<file path="config.mk">
export PLATFORM = asap7
export DESIGN_NAME = draw_cmd_dispatcher
export DESIGN_NICKNAME = d
export VERILOG_FILES = /design/src/rtl/draw_cmd_dispatcher.sv
export SDC_FILE = /design/constraint.sdc
export NUM_CORES = 1
export LEC_CHECK = 0
export BUFFER_PORTS_ARGS = -buffer_cell BUFx3_ASAP7_75t_R
export CAP_MARGIN = 15
export CORE_AREA = 1 1 12.8 17.6
export CORNER = TC
export CTS_BUF_LIST = BUFx16f_ASAP7_75t_R
export DETAILED_ROUTE_END_ITERATION = 12
export DIE_AREA = 0 0 13.8 18.6
export PLACE_DENSITY = 0.89
export SYNTH_ARGS = -nofsm -noshare
export SYNTH_HDL_FRONTEND = slang
export SYNTH_SLANG_ARGS = --single-unit
</file>
<file path="constraint.sdc">
# times in ps, capacitances in fF
create_clock -name clk -period 290 [get_ports clk]
set_clock_uncertainty 5 [all_clocks]
set_input_delay 29 -clock clk [delete_from_list [all_inputs] [get_ports clk]]
set_output_delay 29 -clock clk [all_outputs]
set_load 10 [all_outputs]
</file>
<file path="src/rtl/draw_cmd_dispatcher.sv">
// Draw-command sequencer: pops one FIFO word at a time, starts the matching engine,
// waits for its completion and owns the single VGA RAM write port.
module draw_cmd_dispatcher #(
    parameter int unsigned FF_DATA_WIDTH  = 32,
    parameter int unsigned VGA_ADDR_WIDTH = 19,
    parameter int unsigned COLOR_ID_WIDTH = 8,
    parameter int unsigned TIMEOUT_WIDTH  = 16
) (
    input  logic                        clk,
    input  logic                        rst,
    input  logic                        enb,
    input  logic                        ff_empty,
    output logic                        ff_rden,
    input  logic [FF_DATA_WIDTH-1:0]    ff_rdat,
    input  logic                        ff_rvld,
    output logic [FF_DATA_WIDTH-1:0]    eng_cmd,
    output logic [3:0]                  eng_vld,
    input  logic [3:0]                  eng_done,
    input  logic [4*VGA_ADDR_WIDTH-1:0] eng_addr,
    input  logic [4*COLOR_ID_WIDTH-1:0] eng_data,
    input  logic [3:0]                  eng_wren,
    output logic [VGA_ADDR_WIDTH-1:0]   addr,
    output logic [COLOR_ID_WIDTH-1:0]   data,
    output logic                        wren,
    output logic                        busy,
    output logic                        err_opcode,
    output logic                        err_timeout,
    output logic                        err_conflict,
    output logic [15:0]                 cmd_count
);
    localparam int unsigned NUM_ENG = 4;
    localparam int unsigned ENG_W   = 2;
    localparam int unsigned OP_W    = 4;
    localparam int unsigned CNT_W   = 16;

    typedef enum logic [1:0] {
        IDLE      = 2'd0,
        WAIT_DATA = 2'd1,
        ISSUE     = 2'd2,
        WAIT_DONE = 2'd3
    } state_t;

    state_t                     state;
    state_t                     next_state;
    logic                       fetch;
    logic [OP_W-1:0]            opcode;
    logic                       dec_ok;
    logic                       dec_full;
    logic [ENG_W-1:0]           dec_sel;
    logic [ENG_W-1:0]           sel;
    logic                       full;
    logic [ENG_W-1:0]           owner;
    logic [NUM_ENG-1:0]         owner_mask;
    logic [TIMEOUT_WIDTH-1:0]   wd;
    logic [TIMEOUT_WIDTH-1:0]   wd_next;
    logic                       wd_expire;
    logic                       done_hit;
    logic [VGA_ADDR_WIDTH-1:0]  addr_sl [NUM_ENG];
    logic [COLOR_ID_WIDTH-1:0]  data_sl [NUM_ENG];

    assign opcode     = ff_rdat[FF_DATA_WIDTH-1 -: OP_W];
    assign owner_mask = NUM_ENG'(1) << owner;
    assign done_hit   = eng_done[owner];
    assign wd_next    = wd + TIMEOUT_WIDTH'(1);
    assign wd_expire  = &wd_next;
    assign ff_rden    = fetch & rst;

    // Opcode map; for the rectangle/char engines bit 0 splits parameter loads from commands
    always_comb begin : decode
        dec_ok   = 1'b1;
        dec_full = 1'b1;
        dec_sel  = '0;
        case (opcode)
            4'h0: dec_sel = ENG_W'(0);
            4'h1: dec_sel = ENG_W'(1);
            4'h9: begin
                dec_sel  = ENG_W'(2);
                dec_full = ff_rdat[0];
            end
            4'hA: begin
                dec_sel  = ENG_W'(3);
                dec_full = ff_rdat[0];
            end
            default: dec_ok = 1'b0;
        endcase
    end

    always_comb begin : unpack_slices
        for (int unsigned i = 0; i < NUM_ENG; i++) begin
            addr_sl[i] = eng_addr[i*VGA_ADDR_WIDTH +: VGA_ADDR_WIDTH];
            data_sl[i] = eng_data[i*COLOR_ID_WIDTH +: COLOR_ID_WIDTH];
        end
    end

    always_ff @(posedge clk) begin : fsm_state
        if (!rst) begin
            state <= IDLE;
        end else begin
            state <= next_state;
        end
    end

    always_comb begin : fsm_next
        next_state = state;
        fetch      = 1'b0;
        case (state)
            IDLE: begin
                fetch = enb & ~ff_empty;
                if (fetch) begin
                    next_state = WAIT_DATA;
                end
            end
            WAIT_DATA: begin
                if (ff_rvld) begin
                    next_state = dec_ok ? ISSUE : IDLE;
                end
            end
            ISSUE: begin
                next_state = full ? WAIT_DONE : IDLE;
            end
            WAIT_DONE: begin
                if (done_hit || wd_expire) begin
                    next_state = IDLE;
                end
            end
            default: next_state = IDLE;
        endcase
    end

    // Command latch, start pulse, watchdog and status
    always_ff @(posedge clk) begin : ctrl_regs
        if (!rst) begin
            eng_cmd     <= '0;
            eng_vld     <= '0;
            sel         <= '0;
            full        <= 1'b0;
            owner       <= '0;
            wd          <= '0;
            busy        <= 1'b0;
            err_opcode  <= 1'b0;
            err_timeout <= 1'b0;
            cmd_count   <= '0;
        end else begin
            eng_vld <= '0;
            busy    <= (next_state != IDLE);
            if (state == WAIT_DATA && ff_rvld) begin
                eng_cmd <= ff_rdat;
                sel     <= dec_sel;
                full    <= dec_full;
                if (dec_ok) begin
                    eng_vld <= NUM_ENG'(1) << dec_sel;
                end else begin
                    err_opcode <= 1'b1;
                end
            end
            if (state == ISSUE) begin
                owner <= sel;
                wd    <= '0;
            end
            if (state == WAIT_DONE) begin
                wd <= wd_next;
                if (done_hit) begin
                    cmd_count <= cmd_count + CNT_W'(1);
                end else if (wd_expire) begin
                    err_timeout <= 1'b1;
                end
            end
        end
    end

    // RAM write port follows the owner in every state so trailing writes still land
    always_ff @(posedge clk) begin : wr_port
        if (!rst) begin
            wren         <= 1'b0;
            addr         <= '0;
            data         <= '0;
            err_conflict <= 1'b0;
        end else begin
            wren <= eng_wren[owner];
            if (eng_wren[owner]) begin
                addr <= addr_sl[owner];
                data <= data_sl[owner];
            end
            if ((eng_wren & ~owner_mask) != '0) begin
                err_conflict <= 1'b1;
            end
        end
    end

endmodule

</file>
# Yosys cells after proc, flatten, opt, wreduce, memory -nomap -nowiden
# Index checks and enable logic that the tools add are counted.
# Widths: inputs -> output; s select.
# totals
ff_bits,107
word_cells,71
input_bits,153
out_inout_bits,85
# op_classes
n_reduce_logical,14
shift,2
eq_ne,6
bitwise,8
addsub,2
n_lt_le_gt_ge,2
n_mux,22
# ops
operator,count
$bmux 19 s2,1
$mux 19,2
$add 16x1->16 const B,2
$mux 16,2
$reduce_and 18->1,1
$bmux 8 s2,1
$mux 8,2
$reduce_and 16->1,1
$mux 2,5
$eq 4x4->1 const B,2
$pmux 2 s4,1
$shl 1x2->4 const A,2
$pmux 2 s3,1
$mux 1,5
$and 4x4->4,1
$bmux 1 s2,2
$eq 2x2->1 const B,2
$eq 4x1->1 const B,1
$logic_not 4->1,1
$not 4->4,1
$reduce_and 2->1,2
$reduce_bool 2->1,2
$reduce_bool 4->1,1
$reduce_or 4->1,1
11 further kinds,14

# Logic depth before layout (Yosys ltp)
# depth
ltp_word,7
depth_mapped,7
depth_no_buf,5

# Least setup slack after synthesis
# Ideal clock, no wire load.
# synth_path
path_type,register to register
start,reg cmd_count[5]
end,reg cmd_count[12]
setup_slack_ps,-20.1
path_buffers,1
stages_incl_launch_ff,7
arrival_time_ps,284.6
period_less_slack_ps,310.1
t_required_ps,264.5
setup_ps,20.5
path_cell_list,DFFHQNx1 OR5x1 BUFx3 OR5x1 INVx2 AND4x1 OA211x2
# synth_between
elab_chain_cells,1
# synth_lines
element,line,rtl
start: declaration,29,output logic [15:0] cmd_count
start signal: assignment,163,cmd_count <= cmd_count + CNT_W'(1);
$add 16x1->16,163,
# No other way between the ends.
# A chain may end at the register's enable or synchronous reset.

# Final worst setup path
# layout_path
start,reg wd[2]
end,reg err_timeout
# layout_between
elab_chain_cells,2
# layout_lines
element,line,rtl
start: declaration,54,logic [TIMEOUT_WIDTH-1:0] wd;
start signal: assignment,161,wd <= wd_next;
$add 16x1->16,64,assign wd_next = wd + TIMEOUT_WIDTH'(1);
$reduce_and 18->1 (no line),n/a,
end signal: assignment,141,err_timeout <= 1'b0;
end signal: assignment,165,err_timeout <= 1'b1;
end: declaration,27,"output logic err_timeout,"
# No other way between the ends.

==> summary.txt <==
CELLS AND AREA
----------------------------------------------------------------------------------------------------
Count of fill cells added during filler insertion .....................................          959
Combined area of the multi-input logic cells ..........................................   49.1 sq um
Area added between synthesis and finish ...............................................        34.9%
Count of antenna diodes in the layout .................................................            0
Storage element area ..................................................................   31.2 sq um
Final core utilization ................................................................        62.0%
Nets@finish ...........................................................................         1178
Final design instance area without fill ...............................................    120 sq um
Ratio of cells with drive above 1 in the final layout .................................        55.7%
Non-filler instance count after layout ................................................         1152

CLOCK NETWORK
----------------------------------------------------------------------------------------------------
Num CTS Buffers .......................................................................            9
Clock root buffer .....................................................................      BUFx16f
Clock-pin slew reported for the worst setup and hold paths after clock tree synthesis .        15 ps
Clock tree from TritonCTS .............................................................        built
CTS H-Tree Depth ......................................................................            3
Clock Sink Count ......................................................................          107
CTS Buffer Depth ......................................................................            2
Clock Latency Late Sink ...............................................................        49 ps

POWER AND IR DROP
----------------------------------------------------------------------------------------------------
Overall power consumption .............................................................      1.13 mW
Leakage power total ...................................................................       126 nW
Worst vdd ir ..........................................................................      4280 uV
Pwr Density ........................................................................... 9400 mW/mm^2

SETUP PATH
----------------------------------------------------------------------------------------------------
WP data arrival .......................................................................       319 ps
Critical path endpoint category .......................................................    flip-flop
Critical path launch point type .......................................................    flip-flop
Worst Reg2Reg Path Length in Cells ....................................................            5
Dominant cell type by count on the critical path ......................................        OR5x1
Endpoint required time on the critical path ...........................................       318 ps
Start of the worst register-to-register path ..........................................        wd[2]
Cell chain of the critical path ....................................................... OR4x1, OA31x2, OR5x1, OR5x1, AOI21x1
Critical Path Fanout Max ..............................................................            5
Capture point of the worst reg-to-reg path ............................................  err_timeout
Worst path slowest cell ...............................................................     DFFHQNx1
Crit Path Class ....................................................................... flip-flop to flip-flop
R2r setup slk .........................................................................      -0.3 ps
Peak per-stage delay on the critical path .............................................        64 ps

STA
----------------------------------------------------------------------------------------------------
Slew Limit Headroom ...................................................................        65.3%
Period utilisation layout .............................................................         100%
Transition time at the pin with the least slew margin .................................       111 ps
Worst-case setup margin in the final layout ...........................................    -0.348 ps
Time the worst path needs with I/O delays and setup ...................................       290 ps
Max Clock Freq ........................................................................     3440 MHz
Number of failing hold endpoints at the final stage ...................................            0
Post-Route Hold Slack .................................................................      3.00 ps
Final number of setup-violating endpoints .............................................            1
Final Max Tran Viols ..................................................................            0
Total negative slack for setup checks .................................................    -0.348 ps
Unrepaired setup endpoints after global routing .......................................         true

WORST HOLD PATH
----------------------------------------------------------------------------------------------------
Min-Delay Path Depth ..................................................................            3
Worst hold path startpoint ............................................................  ff_rdat[31]
Endpoint, Worst Hold ..................................................................   eng_vld[0]
Hold Crit Class ....................................................................... primary input to flip-flop

YOSYS
----------------------------------------------------------------------------------------------------
Count of different cell masters after synthesis .......................................           32
Ranking of synthesized cells by instance count ........................................ INVx1, DFFHQNx1, AO21x1
Sequential-to-total area share from yosys stat ........................................        35.0%
Avg Inst Size Synth ...................................................................  0.116 sq um
Cell count after synthesis ............................................................          769
Syn nets ..............................................................................          922
Most area-consuming cells after synthesis ............................................. DFFHQNx1, OA211x2, AO21x1, AND2x2, OR2x2
Dominant cell type by area after synthesis ............................................     DFFHQNx1
Predominant post-synthesis flop cell ..................................................     DFFHQNx1
Synth warn ............................................................................            1
Proportion of synthesized flip-flops having asynchronous set or reset .................           0%
Most common cell in the netlist .......................................................        INVx1
Synthesis-stage register bit count ....................................................          107
Post-synthesis cell area ..............................................................   89.1 sq um
Proportion of netlist area held by the largest area contributor .......................        35.0%

ROUTE
----------------------------------------------------------------------------------------------------
Vias per cell .........................................................................         6.58
Average wire per standard cell ........................................................      1.89 um
Detailed-router iteration count before antenna repair .................................            4
First-iteration detailed-routing DRC count ............................................          164
Vias after detailed routing ...........................................................         7575
Total DRC errors in the routed layout .................................................            0
Detail Route Antenna Nets .............................................................            0
Overall routed net length .............................................................      2.18 mm

GRT
----------------------------------------------------------------------------------------------------
Number of global-route vias before repair .............................................         7289
Global-route usage over all layers ....................................................        10.1%
M2 Usage GRT ..........................................................................        19.3%
Global-route track usage on M4 ........................................................        4.51%
Busiest metal layer after global routing ..............................................           M3
Global route overflow .................................................................            0
GRT M3 Usage ..........................................................................        20.5%
Maximum number of pins on one net before global-route repair ..........................           60
First-pass GRT wire length ............................................................      3.40 mm

STATUS
----------------------------------------------------------------------------------------------------
Failing checks ........................................................................ negative setup slack
Run status ............................................................................ finished with violations

FLOORPLAN
----------------------------------------------------------------------------------------------------
Effective utilization at floorplan ....................................................        45.9%
Total I/O pin count ...................................................................          238
Die outline height ....................................................................      18.6 um
Die Span X ............................................................................      13.8 um
Standard cell core area ...............................................................    194 sq um
DIE AREA ..............................................................................    257 sq um
Number of standard-cell rows in the floorplan .........................................           61

PLACEMENT
----------------------------------------------------------------------------------------------------
# port buffers ........................................................................          237
Count of placed standard cells including taps .........................................         1121
Placed cell areas .....................................................................    114 sq um
Global placement routability congestion ...............................................        0.547
Pre-CTS setup slack ...................................................................    -0.733 ps
HPWL after detailed placement .........................................................      1.68 mm

FLOW RUN
----------------------------------------------------------------------------------------------------
Count of max-cap constraint violations ................................................            0

## critical path: cells and delay by family, from the launching register on
kind / cells / cell delay [ps]
compound gates: 2 / 45
flops: 1 / 64
simple gates: 3 / 161
## logic make-up (layout without fill, tap and decap cells)
family,Yosys count,count (layout),share of synthesized area (%)
AOI/OAI and AO/OA,222,223,26.8
DFF,107,107,35.0
buffers and inverters,167,427,10.0
xor gates and xnor gates,3,3,0.540
and+or+nand+nor,270,270,27.7
## power by group
| group | total, mW | switching, mW | internal, mW | leakage, nW |
|---|---|---|---|---|
| registers | 0.464 | 0.00805 | 0.456 | 23.7 |
| clock network | 0.448 | 0.210 | 0.238 | 6.01 |
| logic | 0.218 | 0.108 | 0.110 | 96.7 |
## layer usage
layer	share of wire, %	wire, um	up-vias
M1	-	-	3093
M2	32	695	3824
M3	49	1070	503
M4	12	251	155
M5	7.7	168	0
M6	0	0	0
M7	0	0	-
## cells in the final DEF, fill, tap and decap left out, types with 2 or more instances in the layout
master / synthesis / layout
CKINVDCx10: 0 / 2
INVx1: 112 / 111
AO22x1: 2 / 2
OR4x1: 13 / 13
OA211x2: 66 / 66
OR5x1: 14 / 14
XNOR2x2: 2 / 2
OA31x2: 2 / 2
DFFHQNx1: 107 / 107
BUFx2: 51 / 5
OA22x2: 2 / 2
NOR3x1: 3 / 3
NAND2x1: 45 / 45
AOI211x1: 3 / 3
AND3x1: 18 / 18
AND4x1: 5 / 5
OA21x2: 43 / 43
BUFx6f: 0 / 8
OR3x1: 19 / 19
BUFx16f: 0 / 9
INVx2: 2 / 3
AO21x1: 78 / 78
AND5x1: 4 / 4
AO211x2: 2 / 2
BUFx3: 2 / 283
AOI21x1: 12 / 12
AND2x2: 72 / 72
NOR2x1: 11 / 11
OR2x2: 65 / 65
OAI21x1: 9 / 9
## flip-flops by register name (all words and copies together), names as in the netlist, 2 cells and up
signal	flops
wd	16
sel	2
data	8
state	2
addr	19
eng_cmd	32
cmd_count	16
eng_vld	4
owner	2
## how the worst max path moves through the flow
stage | startpoint | to | slack (ps)
2_1_floorplan | cmd_count[5] | cmd_count[12] | -16
3_3_place_gp | wd[2] | err_timeout | 3
3_5_place_dp | wd[2] | err_timeout | -0.7
4_1_cts | wd[10] | err_timeout | 0.1
5_1_grt | owner[1] | data[5] | -6
6_report | wd[2] | err_timeout | -0.3
## what timing repair did
item                                    4_1_cts  5_1_grt
endpoints found under the hold margin         1        0
pin swaps                                     1        6
endpoints found under the setup margin        1       30
cloned                                        0        5
setup buffers                                 2        6
hold buffers                                  2        0
gates resized for setup                       0        1
## cell type report
class	count	share of cell area [%]
Multi-Input combinational cell	496	40.8
Sequential cell	107	26.0
Timing Repair Buffer	297	22.0
Inverter	114	4.18
Tap cell	122	2.96
Clock buffer	9	2.40
Clock inverter	7	1.63
Note: power is estimated with default switching activity, not from simulation.
